--- config.mk ---
export PLATFORM = ihp-sg13g2
export DESIGN_NAME = frame_cmd_writer
export DESIGN_NICKNAME = d
export VERILOG_FILES = /design/src/rtl/frame_cmd_writer.sv
export SDC_FILE = /design/constraint.sdc
export NUM_CORES = 1
export LEC_CHECK = 0
export BUFFER_PORTS_ARGS = -buffer_cell sg13g2_buf_1
export CORE_MARGIN = 30
export CORE_UTILIZATION = 35
export CTS_BUF_LIST = sg13g2_buf_8
export DETAILED_ROUTE_END_ITERATION = 7
export SLEW_MARGIN = 20
export SYNTH_ARGS = -nofsm -noshare
export SYNTH_HDL_FRONTEND = slang
export SYNTH_SLANG_ARGS = --single-unit
--- constraint.sdc ---
create_clock -name ram_clk_enable -period 1.67 [get_ports ram_clk_enable]
set_input_delay 0.4175 -clock ram_clk_enable [delete_from_list [all_inputs] [get_ports ram_clk_enable]]
set_output_delay 0.4175 -clock ram_clk_enable [all_outputs]
set_load 0.02 [all_outputs]
--- src/rtl/frame_cmd_writer.sv ---
// Byte-stream command decoder for the LED matrix: channel/brightness enables, line/frame writes, frame clear.
// Writes land on the RAM port one edge after byte acceptance; rx_ready drops only while clearing.
module frame_cmd_writer #(
    parameter int ROW_BITS        = 5,
    parameter int COL_BITS        = 6,
    parameter int BPP_BITS        = 1,
    parameter int CHANNELS        = 3,
    parameter int BRIGHTNESS_BITS = 6,
    parameter bit COL_MIRROR      = 1'b1,
    localparam int ADDR_WIDTH     = ROW_BITS + COL_BITS + BPP_BITS
) (
    input  logic                       ram_clk_enable,
    input  logic                       reset,
    input  logic [7:0]                 rx_data,
    input  logic                       rx_valid,
    input  logic                       rx_invalid,
    output logic                       rx_ready,
    output logic [CHANNELS-1:0]        channel_enable,
    output logic [BRIGHTNESS_BITS-1:0] brightness_enable,
    output logic [ADDR_WIDTH-1:0]      ram_address,
    output logic [7:0]                 ram_data_out,
    output logic                       ram_write_enable,
    output logic                       busy,
    output logic                       cmd_error
);

    // byte_idx keeps one bit even for one-byte pixels; it then simply stays 0
    localparam int BI_W = (BPP_BITS > 0) ? BPP_BITS : 1;
    localparam logic [BI_W-1:0] BYTE_LAST = BI_W'((1 << BPP_BITS) - 1);

    typedef enum logic [2:0] {S_IDLE, S_MASK, S_ROW, S_DATA, S_CLEAR} state_t;

    state_t                     state, state_nxt;
    logic [ROW_BITS-1:0]        row, row_nxt;
    logic [COL_BITS-1:0]        col, col_nxt, col_mapped;
    logic [BI_W-1:0]            byte_idx, byte_idx_nxt;
    logic                       frame_mode, frame_mode_nxt;
    logic [ADDR_WIDTH-1:0]      clr_addr, clr_addr_nxt;
    logic [CHANNELS-1:0]        channel_enable_nxt;
    logic [BRIGHTNESS_BITS-1:0] brightness_enable_nxt;
    logic [ADDR_WIDTH-1:0]      ram_address_nxt, data_addr;
    logic [7:0]                 ram_data_out_nxt;
    logic                       ram_write_enable_nxt, cmd_error_nxt, xfer;

    function automatic logic [7:0] chan_letter(input int c);
        case (c)
            0:       chan_letter = 8'h52; // 'R'
            1:       chan_letter = 8'h47; // 'G'
            default: chan_letter = 8'h42; // 'B'
        endcase
    endfunction

    assign rx_ready   = (state != S_CLEAR);
    assign busy       = (state != S_IDLE);
    assign xfer       = rx_valid & rx_ready;
    assign col_mapped = COL_MIRROR ? ~col : col;
    assign data_addr  = (ADDR_WIDTH'({row, col_mapped}) << BPP_BITS) | ADDR_WIDTH'(byte_idx);

    always_comb begin
        state_nxt             = state;
        row_nxt               = row;
        col_nxt               = col;
        byte_idx_nxt          = byte_idx;
        frame_mode_nxt        = frame_mode;
        clr_addr_nxt          = clr_addr;
        channel_enable_nxt    = channel_enable;
        brightness_enable_nxt = brightness_enable;
        ram_address_nxt       = ram_address;
        ram_data_out_nxt      = ram_data_out;
        ram_write_enable_nxt  = 1'b0;
        cmd_error_nxt         = 1'b0;

        case (state)
            S_IDLE: begin
                if (xfer && !rx_invalid) begin
                    for (int c = 0; c < CHANNELS; c++) begin
                        if (c < 3) begin
                            if (rx_data == chan_letter(c))
                                channel_enable_nxt[c] = 1'b1;
                            else if (rx_data == (chan_letter(c) | 8'h20))
                                channel_enable_nxt[c] = 1'b0;
                        end
                    end
                    // digit k toggles plane BRIGHTNESS_BITS-k, so walk bits and derive their digit
                    for (int b = 0; b < BRIGHTNESS_BITS; b++) begin
                        if (rx_data == 8'h30 + 8'(BRIGHTNESS_BITS - b))
                            brightness_enable_nxt[b] = ~brightness_enable[b];
                    end
                    case (rx_data)
                        8'h30: brightness_enable_nxt = '0;
                        8'h39: brightness_enable_nxt = '1;
                        8'h4D: state_nxt = S_MASK;
                        8'h4C: state_nxt = S_ROW;
                        8'h46: begin
                            row_nxt        = '0;
                            col_nxt        = '0;
                            byte_idx_nxt   = BYTE_LAST;
                            frame_mode_nxt = 1'b1;
                            state_nxt      = S_DATA;
                        end
                        8'h43: begin
                            clr_addr_nxt = '0;
                            state_nxt    = S_CLEAR;
                        end
                        default: ;
                    endcase
                end
            end

            S_MASK: begin
                if (xfer) begin
                    if (rx_invalid)
                        cmd_error_nxt = 1'b1;
                    else
                        channel_enable_nxt = rx_data[CHANNELS-1:0];
                    state_nxt = S_IDLE;
                end
            end

            S_ROW: begin
                if (xfer) begin
                    if (rx_invalid) begin
                        cmd_error_nxt = 1'b1;
                        state_nxt     = S_IDLE;
                    end else begin
                        row_nxt        = rx_data[ROW_BITS-1:0];
                        col_nxt        = '0;
                        byte_idx_nxt   = BYTE_LAST;
                        frame_mode_nxt = 1'b0;
                        state_nxt      = S_DATA;
                    end
                end
            end

            S_DATA: begin
                if (xfer) begin
                    if (rx_invalid) begin
                        cmd_error_nxt = 1'b1;
                        state_nxt     = S_IDLE;
                    end else begin
                        ram_address_nxt      = data_addr;
                        ram_data_out_nxt     = rx_data;
                        ram_write_enable_nxt = 1'b1;
                        if (byte_idx == '0) begin
                            byte_idx_nxt = BYTE_LAST;
                            col_nxt      = col + 1'b1;
                            if (&col) begin
                                if (!frame_mode || &row)
                                    state_nxt = S_IDLE;
                                else
                                    row_nxt = row + 1'b1;
                            end
                        end else begin
                            byte_idx_nxt = byte_idx - 1'b1;
                        end
                    end
                end
            end

            S_CLEAR: begin
                ram_address_nxt      = clr_addr;
                ram_data_out_nxt     = 8'h00;
                ram_write_enable_nxt = 1'b1;
                clr_addr_nxt         = clr_addr + 1'b1;
                if (&clr_addr)
                    state_nxt = S_IDLE;
            end

            default: state_nxt = S_IDLE;
        endcase
    end

    always_ff @(posedge ram_clk_enable or posedge reset) begin
        if (reset) begin
            state             <= S_IDLE;
            row               <= '0;
            col               <= '0;
            byte_idx          <= '0;
            frame_mode        <= 1'b0;
            clr_addr          <= '0;
            channel_enable    <= '1;
            brightness_enable <= '1;
            ram_address       <= '0;
            ram_data_out      <= '0;
            ram_write_enable  <= 1'b0;
            cmd_error         <= 1'b0;
        end else begin
            state             <= state_nxt;
            row               <= row_nxt;
            col               <= col_nxt;
            byte_idx          <= byte_idx_nxt;
            frame_mode        <= frame_mode_nxt;
            clr_addr          <= clr_addr_nxt;
            channel_enable    <= channel_enable_nxt;
            brightness_enable <= brightness_enable_nxt;
            ram_address       <= ram_address_nxt;
            ram_data_out      <= ram_data_out_nxt;
            ram_write_enable  <= ram_write_enable_nxt;
            cmd_error         <= cmd_error_nxt;
        end
    end

endmodule
# Word-level counts from Yosys, hierarchy flattened
# Index checks and enable logic that the tools add are counted.
[classes]
mux = 73
n_addsub = 4
n_eq_ne = 43
n_bitwise = 9
reduce_logical = 37
[op_table]
columns = ["operator", "n"]
rows = [
  ["$eq 8x7->1 const B", 10],
  ["$eq 8x6->1 const B", 8],
  ["$mux 12", 4],
  ["$pmux 12 s2", 2],
  ["$mux 5", 9],
  ["$mux 6", 7],
  ["$mux 3", 12],
  ["$mux 1", 26],
  ["$reduce_and 5->1", 5],
  ["$reduce_and 3->1", 8],
  ["$reduce_bool 3->1", 8],
  ["$ne 2x2->1 const B", 11],
  ["$ne 3x3->1 const B", 7],
  ["$pmux 6 s3", 1],
  ["$mux 8", 2],
  ["$pmux 8 s2", 1],
  ["$pmux 3 s5", 1],
  ["$pmux 5 s3", 1],
  ["$add 12x1->12 const B", 1],
  ["$or 12x1->12", 1],
  ["$pmux 3 s4", 1],
  ["$pmux 6 s2", 1],
  ["$reduce_and 12->1", 1],
  ["$reduce_and 10->1", 1],
  ["25 further kinds", 37],
]
[totals]
wordCells = 185
output_inout_bits = 33
regBits = 59

# Logic depth before layout (Yosys ltp)
# Gate-level depths: netlist of the first run.
[logic_depth]
depth_word = 8
depth_mapped = 9

# Worst setup path after synthesis of the first run
# No wires, ideal clock.
[synth_path]
path_type = "input to register"
from = "in rx_data[2]"
to = "reg row[1]"
setup_slack_ns = 0.304
setup_ns = 0.117
cell_stages = 6
arrival_time_ns = 1.249
t_required_ns = 1.553
path_cell_list = "nor2b_1 > nand4_1 > a21o_1 > buf_4 > a221oi_1 > and2_1"
[synth_via]
elab_chain_cells = 3
[synth_rtl]
columns = ["item", "line_no", "rtl"]
rows = [
  ["start, declared", "14", "input logic [7:0] rx_data,"],
  ["$eq 8x7->1", "89", "case (rx_data)"],
  ["$ne 2x1->1 (no line)", "--", ""],
  ["$reduce_and 10->1 (no line)", "--", ""],
  ["end signal, assigned", "189", "row <= row_nxt;"],
  ["end, declared", "34", "logic [ROW_BITS-1:0] row, row_nxt;"],
]
# Every way passes these cells.
# A chain may end at the register's enable or synchronous reset.

# Worst setup path in the final report of the first run
[layout_path]
from = "reg state[1]"
to = "out busy"
[layout_via]
elab_chain_cells = 1
[layout_rtl]
columns = ["item", "line_no", "rtl"]
rows = [
  ["start, declared", "33", "state_t state, state_nxt;"],
  ["start signal, assigned", "188", "state <= state_nxt;"],
  ["$reduce_bool 3->1", "54", "assign busy = (state != S_IDLE);"],
  ["end, declared", "23", "output logic busy,"],
]
# Every way passes these cells.

==> results of run 1 <==
## power by group
part	total (W)	internal (W)	switching, W
logic	0.000565	0.000213	0.000352
registers	0.00219	0.00209	0.0000998
clock network	0.00116	0.000747	0.000408
## sequential cells by signal (all words and copies together), names as in the netlist
name	flops
frame_mode	1
clr_addr	12
cmd_error	1
byte_idx	1
col	6
brightness_enable	6
row	5
ram_write_enable	1
ram_data_out	8
channel_enable	3
ram_address	12
state	3
## stage by stage
step                      area, um^2  hold slack [ps]
final                           6967            291.7
after global routing            6967            318.4
after CTS                       6967            292.9
after detailed placement        6539            285.7
after global placement          6539            276.8
after floorplan                 6046            267.6
## Yosys cell counts
cell and n:
inv_2 1, nor2b_2 1, a21oi_1 42, nand3b_1 5
nor2_1 42, inv_4 1, a221oi_1 6, a21o_1 6
nand2_1 48, nor4_2 1, a22oi_1 8, and3_1 1
buf_16 1, and2_1 8, inv_1 23, nand4_1 7
mux2_1 6, nor3_2 1, nor2b_1 8, nand2b_1 10
or3_1 1, dfrbpq_1 59, nor3_1 14, buf_1 13
o21ai_1 53, buf_4 2, buf_2 4, and4_1 2
xnor2_1 1, nand3_1 13, or2_1 4, nor4_1 5
or4_1 3, xor2_1 4
## worst max-delay path: cells and delay by family (launching register included)
kind / cells / cell delay, ps
buffers and inverters: 4 / 460
flip-flops: 1 / 220
AND/OR/NAND/NOR: 1 / 200
## worst paths after layout
path / start / slack (ps) / depth (start not counted) / end
setup / recovery: state[1] / 160 / 5 / busy
hold / removal: clr_addr[7] / 290 / 2 / clr_addr[7]
setup reg to reg: state[1] / 250 / 7 / ram_address[10]
hold reg to reg: clr_addr[7] / 290 / 2 / clr_addr[7]
max in group asynchronous: reset / 810 / 3 / col[0]
min in group asynchronous: reset / 580 / 2 / clr_addr[2]
## cells by family (layout without fill, tap and decap cells)
| kind of cell | count (synthesis) | in the layout | share of synthesized area |
|---|---|---|---|
| and+or+nand+nor | 174 | 174 | 0.2503 |
| AOI/OAI and AO/OA | 115 | 115 | 0.1839 |
| DFF | 59 | 59 | 0.4781 |
| buffers and inverters | 45 | 137 | 0.05763 |
| muxes | 6 | 6 | 0.01801 |
| xor gates and xnor gates | 5 | 5 | 0.01201 |
## final cells by class
| type | instances | area, um^2 | share of cell area |
|---|---|---|---|
| repair buffers | 90 | 698.5 | 0.1003 |
| inverters | 25 | 143.3 | 0.02057 |
| clock inverters | 5 | 27.22 | 0.003906 |
| clock buffers | 17 | 401.0 | 0.05755 |
| flip-flops and latches | 59 | 2890 | 0.4148 |
| multi-input cells | 300 | 2807 | 0.4029 |
## layer usage
layer	vias to the layer above	share of wire	global-route usage
Metal4	2	0.047	0
Metal1	1636	-	-
Metal3	92	0.40	0.06897
Metal5	-	0.0013	0
Metal2	1401	0.55	0.1308
==> results.ini, run 1 <==
[routing]
first_iter_violations = 232
vias = 3131
route.detailed.drc = 0
wl_metal3_mm = 5.046
wl_metal2_mm = 6.972
vias_per_cell = 6.313
first_pass_iters = 4
dr_wl_metal4_um = 596
drt-total-wl_mm = 12.63
post_drt_wl_per_cell_um = 25.47
ant_nets = 0

[final_layout]
layout_commonest_cell = buf_1
final_util = 0.4137
final-instance-count-excl-fill = 496
nets = 505
layout_common_cells = 81 x buf_1, 59 x dfrbpq_1, 53 x o21ai_1
nFillCells = 1064
antenna_cells = 0
areaGrowthSynthToFinish_pct = 15.25
drive_gt1_frac = 0.06250

[setup_path]
crit_required_ps = 1250
crit_type = flip-flop to output port
crit_top_cell = buf_1
critPathCaptureType = output port
cp_data_arrival_time_ps = 1090
critical_path.startpoint_type = flip-flop
cp_max_fo = 6
cp_cell_sequence = buf_1, nor3_2, inv_4, buf_1, buf_1
cpMaxStageDelayCell = dfrbpq_1
max_stage_delay_ps = 220

[timing]
setup_slack_ps = 158.9
max_freq_ghz = 0.6618
drv_fanout = 1
slew_violations = 0
layout_min_cycle_time_ps = 1511
timing.final.crit_share = 0.9049
finalSetupViolations = 0
fin_skew_ps = 7.072
rsz0062_at_grt = false
slew_headroom = 0.8807
setup_tns_ps = 0
finalHoldViolCount = 0
worst_pin_slew_ps = 299.1

[placement]
detailed_place_hpwl_mm = 10.12
place_congestion = 0.4674
dp_cells = 474
dp_slack_ps = 146.1
port_buffers = 44

[grt]
grt.overflow.total = 0
grt_pass1_wl_mm = 20.22
grt_pass1_vias = 3156
grt_start_max_net_pins = 17
antenna_found_initial = 0
grt_usage = 0.04822

[die]
die_h_um = 191.4
fp-row-count = 34
tapCellCount = 0
initial_core_util = 0.3590
io-pin-count = 45
placeableCoreArea_um2 = 16840
die_w_um = 191.4
dieArea_um2 = 36640

[clock_tree]
cts_sinks = 59
cts_setup_buffers = 0
cts_hold_buf = 0
cts_root_buf = buf_8
clock_tree.buffer_depth = 2
cts_tree = built
cts.repair.resized = 0
clkLatencyLatePin_ps = 220
cts_inserted_buffers = 17
path_clk_slew_ps = 30
h-tree-depth = 4

[synth]
yosysTopAreaCell = dfrbpq_1
synth_fp_nets = 416
synth_area_um2 = 6046
synth_seq_cells = 59
post_synth.cell_area_avg_um2 = 14.96
syn_inst = 404
synth_area_leaders = dfrbpq_1 48%, o21ai_1 8.0%, a21oi_1 6.3%, nand2_1 5.8%, nor2_1 5.0%
synth_top_area_share = 0.4781
synth_cell_types = 34
synth-warning-count = 1
seq_area_frac_synth = 0.4781

[power_and_ir_drop]
power_w = 0.003911
power_density_nw_per_um2 = 561.3
p_leak_nw = 647.1
ir_worst_vdd_uv = 5404

[hold_path]
hold_class = flip-flop to flip-flop

[outcome]
status = complete, but fails checks
violations = max-fanout violations

[run]
maxCapViolations = 0

(Power assumes the default switching activity.)
==> run 2, diff against run 1 <==
--- a/config.mk
+++ b/config.mk
@@ -10,6 +10,8 @@
 export CORE_UTILIZATION = 35
 export CTS_BUF_LIST = sg13g2_buf_8
 export DETAILED_ROUTE_END_ITERATION = 7
+export MAX_ROUTING_LAYER = Metal4
+export PLACE_DENSITY = 0.56
 export SLEW_MARGIN = 20
 export SYNTH_ARGS = -nofsm -noshare
 export SYNTH_HDL_FRONTEND = slang
==> run 2 against run 1 <==
Effect of this change:
- sequential cell count unchanged
- clock skew decreased by 3.0 ps
- global-route usage increased by 2.2 points
- worst setup slack better by 46 ps
- power is 0.47% higher
- fmax grew 3.2%
- the run still ends with max-fanout violations unresolved
- non-clock buffer count increased by 3
- routed wire length grew 5.4%
==> results.ini, run 2 (synthesis results as in run 1) <==
[outcome]
status = complete, but fails checks
violations = max-fanout violations

[die]
die_h_um = 191.4  ; unchanged
placeableCoreArea_um2 = 16840  ; unchanged
initial_core_util = 0.3590  ; unchanged
tapCellCount = 0  ; unchanged
fp-row-count = 34  ; unchanged
die_w_um = 191.4  ; unchanged
io-pin-count = 45  ; unchanged
dieArea_um2 = 36640  ; unchanged

[routing]
dr_wl_metal4_um = 397  ; -33%
vias_per_cell = 6.333  ; +0.32%
post_drt_wl_per_cell_um = 26.68  ; +4.7%
first_pass_iters = 4  ; unchanged
first_iter_violations = 114  ; -51%
vias = 3160  ; +0.93%
drt-total-wl_mm = 13.31  ; +5.4%
wl_metal3_mm = 5.876  ; +16%
wl_metal2_mm = 7.038  ; +0.95%
ant_nets = 0  ; unchanged
route.detailed.drc = 0  ; unchanged

[setup_path]
critical_path.startpoint_type = flip-flop
cp_data_arrival_time_ps = 1550  ; +460 ps
critPathCaptureType = flip-flop
cp_max_fo = 7  ; +1
crit_type = flip-flop to flip-flop
worstRegToRegCells = 7  ; unchanged
crit_required_ps = 1760  ; +510 ps

[clock_tree]
cts_inserted_buffers = 17  ; unchanged
cts_root_buf = buf_8
cts.repair.resized = 0  ; unchanged
clkLatencyLatePin_ps = 220  ; about the same
h-tree-depth = 4  ; unchanged
cts_tree = built
cts_sinks = 59  ; unchanged
cts_setup_buffers = 0  ; unchanged
cts_hold_buf = 0  ; unchanged
clock_tree.buffer_depth = 2  ; unchanged
path_clk_slew_ps = 30  ; about the same

[power_and_ir_drop]
switching_share = 0.2250  ; +0.005205
clkPwrFrac = 0.300  ; +0.005
p_switching_w = 0.0008838  ; +2.8%
power_density_nw_per_um2 = 564.0  ; +0.49%
power_frac_comb = 0.143  ; about the same
p_leak_nw = 636.3  ; -1.7%
p_seq_frac = 0.558  ; -0.002
ir_worst_vdd_uv = 7982  ; +48%
intPower_w = 0.003044  ; -0.20%

[placement]
place_congestion = 0.5913  ; +27%
dp_cells = 477  ; +0.63%
detailed_place_hpwl_mm = 10.50  ; +3.7%
port_buffers = 44  ; unchanged
dpl_cell_area_um2 = 6537  ; about the same

[grt]
grt_usage = 0.06986  ; +0.02164
grt_pass1_vias = 3314  ; +5.0%
grt.overflow.total = 0  ; unchanged
grt_start_max_net_pins = 17  ; unchanged
grt_pass1_wl_mm = 21.07  ; +4.2%
antenna_found_initial = 0  ; unchanged

[final_layout]
drive_gt1_frac = 0.05210  ; -0.01040
final_area_um2 = 6965  ; about the same
layout_commonest_cell = buf_1
antenna_cells = 0  ; unchanged
nets = 508  ; +0.59%
layout_common_cells = 89 x buf_1, 59 x dfrbpq_1, 53 x o21ai_1
top_regs = clr_addr (12), ram_address (12), ram_data_out (8)
final-instance-count-excl-fill = 499  ; +0.60%
final_util = 0.4136  ; about the same
areaGrowthSynthToFinish_pct = 15.22  ; about the same

[timing]
layout_min_cycle_time_ps = 1465  ; -46.35 ps
setup_tns_ps = 0  ; unchanged
finalSetupViolations = 0  ; unchanged
fin_skew_ps = 4.067  ; -3.005 ps
timing.final.crit_share = 0.8771  ; -0.02775
max_freq_ghz = 0.6827  ; +3.2%
worst_pin_slew_ps = 294.6  ; -4.547 ps
drv_fanout = 1  ; unchanged
rsz0062_at_grt = false
finalHoldViolCount = 0  ; unchanged
slew_violations = 0  ; unchanged
hold_ws_ps = 291.5  ; -0.2490 ps
slew_headroom = 0.8825  ; +0.001814

[hold_path]
hold_class = flip-flop to flip-flop
holdPathStages = 2  ; unchanged

[run]
maxCapViolations = 0  ; unchanged

[run 2: final cells by class]
cell class,count,area (um^2)
timing repair buffer,93,696.7
fill,1114,9876
sequential,59,2890
clock buffer,17,401.0
inverter,25,143.3
multi-input combinational,300,2807
clock inverter,5,27.22
[run 2: power by group through the flow]
stage	registers [W]	logic, W	clock network, W
6_report	0.00219	0.000561	0.00118
5_1_grt	0.00221	0.000628	0.00126
4_1_cts	0.00219	0.000570	0.00120
3_5_place_dp	0.00221	0.000567	0
3_3_place_gp	0.00220	0.000560	0
2_1_floorplan	0.00220	0.000410	0
[run 2: metal layers]
layer	vias up	track usage	part of all wire
Metal5	-	-	0
Metal4	0	0	0.030
Metal3	73	0.08138	0.44
Metal2	1448	0.1250	0.53
Metal1	1639	-	-
[run 2: worst max-delay path: stages (launching register included)]
cell and delay [ps]:
dfrbpq_1 220, buf_1 130, nor3_2 220, inv_4 90
or4_1 270, or2_1 180, o21ai_1 110, nand4_1 110
[run 2: path summary, 6_finish.rpt]
| kind | start | to | slack [ps] |
|---|---|---|---|
| worst max-delay path | state[1] | brightness_enable[1] | 210 |
| worst min register to register | clr_addr[7] | clr_addr[7] | 290 |
| worst min-delay path | clr_addr[7] | clr_addr[7] | 290 |
| worst max register to register | state[1] | brightness_enable[1] | 210 |
| min in group asynchronous | reset | row[2] | 730 |
| max in group asynchronous | reset | brightness_enable[4] | 730 |
[run 2: stage by stage]
| step | setup WS [ps] | power [W] |
|---|---|---|
| global placement | 135.9 | 0.002763 |
| floorplan | 9.820 | 0.002614 |
| detailed placement | 144.9 | 0.002774 |
| finish | 205.2 | 0.003929 |
| global route | 87.81 | 0.004101 |
| CTS | 203.4 | 0.003964 |
==> run 3, diff against run 2 <==
--- a/config.mk
+++ b/config.mk
@@ -5,13 +5,13 @@
 export SDC_FILE = /design/constraint.sdc
 export NUM_CORES = 1
 export LEC_CHECK = 0
-export BUFFER_PORTS_ARGS = -buffer_cell sg13g2_buf_1
 export CORE_MARGIN = 30
 export CORE_UTILIZATION = 35
 export CTS_BUF_LIST = sg13g2_buf_8
 export DETAILED_ROUTE_END_ITERATION = 7
+export DONT_BUFFER_PORTS = 1
 export MAX_ROUTING_LAYER = Metal4
-export PLACE_DENSITY = 0.56
+export PLACE_DENSITY = 0.53
 export SLEW_MARGIN = 20
 export SYNTH_ARGS = -nofsm -noshare
 export SYNTH_HDL_FRONTEND = slang
==> run 3 against run 2 <==
Effect of this change:
- routed wire length is 3.9% lower
- combinational power is 18% lower
- clock power barely moved
- die area unchanged
- fmax increased by 5.4%
- sequential cell count stayed put
- sequential share of layout area grew 2.5 points
- highest routed layer unchanged
- the flow still finishes with violations (max-fanout violations)
- clock skew up 1.4 ps
- global-route usage shrank 0.24 points
- first-iteration DRC count increased by 9.6%
==> results.ini, run 3 (synthesis results as in run 1) <==
[timing]
drv_fanout = 1  ; unchanged
layout_min_cycle_time_ps = 1390  ; -75.26 ps
finalHoldViolCount = 0  ; unchanged
slew_headroom = 0.8407  ; -0.04184
fin_skew_ps = 5.465  ; +1.398 ps
rsz0062_at_grt = false
setup_tns_ps = 0  ; unchanged
worst_pin_slew_ps = 399.5  ; +104.9 ps
setup_slack_ps = 280.5  ; +75.26 ps
timing.final.crit_share = 0.8320  ; -0.04507
slew_violations = 0  ; unchanged
max_freq_ghz = 0.7197  ; +5.4%
finalSetupViolations = 0  ; unchanged

[setup_path]
r2r-start = state[0]
cp_data_arrival_time_ps = 1480  ; -70 ps
critPathCaptureType = flip-flop
crit_required_ps = 1760  ; about the same
cp_cell_sequence = buf_1, nand3b_1, nor2_1, buf_1, nand2_1, o21ai_1
crit_top_cell = buf_1
cp_max_fo = 7  ; unchanged
cpMaxStageDelayCell = nor2_1
max_stage_delay_ps = 360  ; +90 ps
worstRegToRegCells = 6  ; -1
crit_type = flip-flop to flip-flop
critical_path.startpoint_type = flip-flop
r2r-end = col[3]
ff2ff_setup_slack_ps = 280  ; +80 ps

[clock_tree]
cts_inserted_buffers = 17  ; unchanged
cts_tree = built
clock_tree.buffer_depth = 2  ; unchanged
cts_hold_buf = 0  ; unchanged
cts.repair.resized = 0  ; unchanged
cts_setup_buffers = 0  ; unchanged
cts_sinks = 59  ; unchanged
h-tree-depth = 4  ; unchanged
cts_root_buf = buf_8
clkLatencyLatePin_ps = 220  ; about the same
path_clk_slew_ps = 30  ; about the same

[final_layout]
drive_gt1_frac = 0.06335  ; +0.01124
areaGrowthSynthToFinish_pct = 8.764
layout_common_cells = 59 x dfrbpq_1, 53 x o21ai_1, 48 x nand2_1
nets = 451  ; -11%
layout_commonest_cell = dfrbpq_1
antenna_cells = 0  ; unchanged
nFillCells = 1108  ; -0.54%
top_regs = clr_addr (12), ram_address (12), ram_data_out (8)

[power_and_ir_drop]
p_leak_nw = 661.7  ; +4.0%
p_switching_w = 0.0008352  ; -5.5%
clkPwrFrac = 0.303  ; +0.003
intPower_w = 0.003021  ; -0.78%
power_density_nw_per_um2 = 586.5  ; +4.0%
ir_worst_vdd_uv = 7537  ; -5.6%
power_frac_comb = 0.120  ; -0.023
p_seq_frac = 0.577  ; +0.019
switching_share = 0.2166  ; -0.008395

[routing]
drt-total-wl_mm = 12.79  ; -3.9%
ant_nets = 0  ; unchanged
dr_wl_metal4_um = 239  ; -40%
wl_metal2_mm = 6.966  ; -1.0%
route.detailed.drc = 0  ; unchanged
post_drt_wl_per_cell_um = 28.94  ; +8.5%
first_pass_iters = 6  ; +2
wl_metal3_mm = 5.587  ; -4.9%
vias_per_cell = 6.749  ; +6.6%
first_iter_violations = 125  ; +9.6%
vias = 2983  ; -5.6%

[die]
fp-row-count = 34  ; unchanged
placeableCoreArea_um2 = 16840  ; unchanged
tapCellCount = 0  ; unchanged
die_w_um = 191.4  ; unchanged
dieArea_um2 = 36640  ; unchanged
io-pin-count = 45  ; unchanged
die_h_um = 191.4  ; unchanged
initial_core_util = 0.3590  ; unchanged

[outcome]
status = complete, but fails checks
violations = max-fanout violations

[grt]
grt_pass1_wl_mm = 20.16  ; -4.3%
grt_start_max_net_pins = 17  ; unchanged
grt_usage = 0.06746  ; -0.002404
antenna_found_initial = 0  ; unchanged
grt_pass1_vias = 3041  ; -8.2%
grt.overflow.total = 0  ; unchanged

[placement]
detailed_place_hpwl_mm = 9.930  ; -5.4%
dp_slack_ps = 159.2  ; +14.30 ps
place_congestion = 0.5859  ; -0.91%
port_buffers = 0  ; -100%

[hold_path]
hold_class = primary input to flip-flop
whs_endpoint = brightness_enable[3]
hp-start = rx_data[0]
holdPathStages = 1  ; -1

[run]
maxCapViolations = 0  ; unchanged

[run 3: how the worst max path moves through the flow]
stage                      endpoint       start  slack (ps)
2_1_floorplan  brightness_enable[0]       reset          10
3_3_place_gp            clr_addr[4]  rx_invalid         180
3_5_place_dp            clr_addr[4]  rx_invalid         160
4_1_cts                      col[3]    state[0]         270
5_1_grt                      col[3]    state[0]         110
6_report                     col[3]    state[0]         280
[run 3: layer usage]
layer,vias to the layer above,GRT usage,part of all wire
Metal5,-,-,0
Metal1,1532,-,-
Metal2,1405,0.1228,0.54
Metal3,46,0.07692,0.44
Metal4,0,0,0.019
[run 3: worst max-delay path: cells and delay by family, from the launching register on]
kind | cells | cell delay (ps)
buffers and inverters | 2 | 340
AOI/OAI and AO/OA | 1 | 90
DFF | 1 | 210
and+or+nand+nor | 3 | 620
[run 3: area by class of cell]
type	count	area (um^2)	area share
inverters	25	143.3	0.02180
clock buffers	17	401.0	0.06098
multi-input cells	300	2807	0.4269
clock inverters	5	27.22	0.004139
flip-flops and latches	59	2890	0.4396
repair buffers	36	306.6	0.04663
[run 3: metrics by stage]
step                total power, W  hold WS, ps  cells  instance area [um^2]    util
floorplan                 0.002614        267.6    404                  6046       -
global placement          0.002710        280.1    420                  6147  0.3650
detailed placement        0.002707        286.4    420                  6147  0.3650
CTS                       0.003888        267.2    442                  6575  0.3904
global route              0.004015        272.3    442                  6575  0.3904
finish                    0.003857        270.9    442                  6575  0.3904
[run 3: power by group through the flow]
| stage | Sequential (W) | Clock [W] | Combinational, W |
|---|---|---|---|
| CTS | 0.00223 | 0.00119 | 0.000464 |
| global route | 0.00225 | 0.00125 | 0.000514 |
| finish | 0.00223 | 0.00117 | 0.000462 |
| detailed placement | 0.00225 | 0 | 0.000459 |
| floorplan | 0.00220 | 0 | 0.000410 |
| global placement | 0.00225 | 0 | 0.000464 |
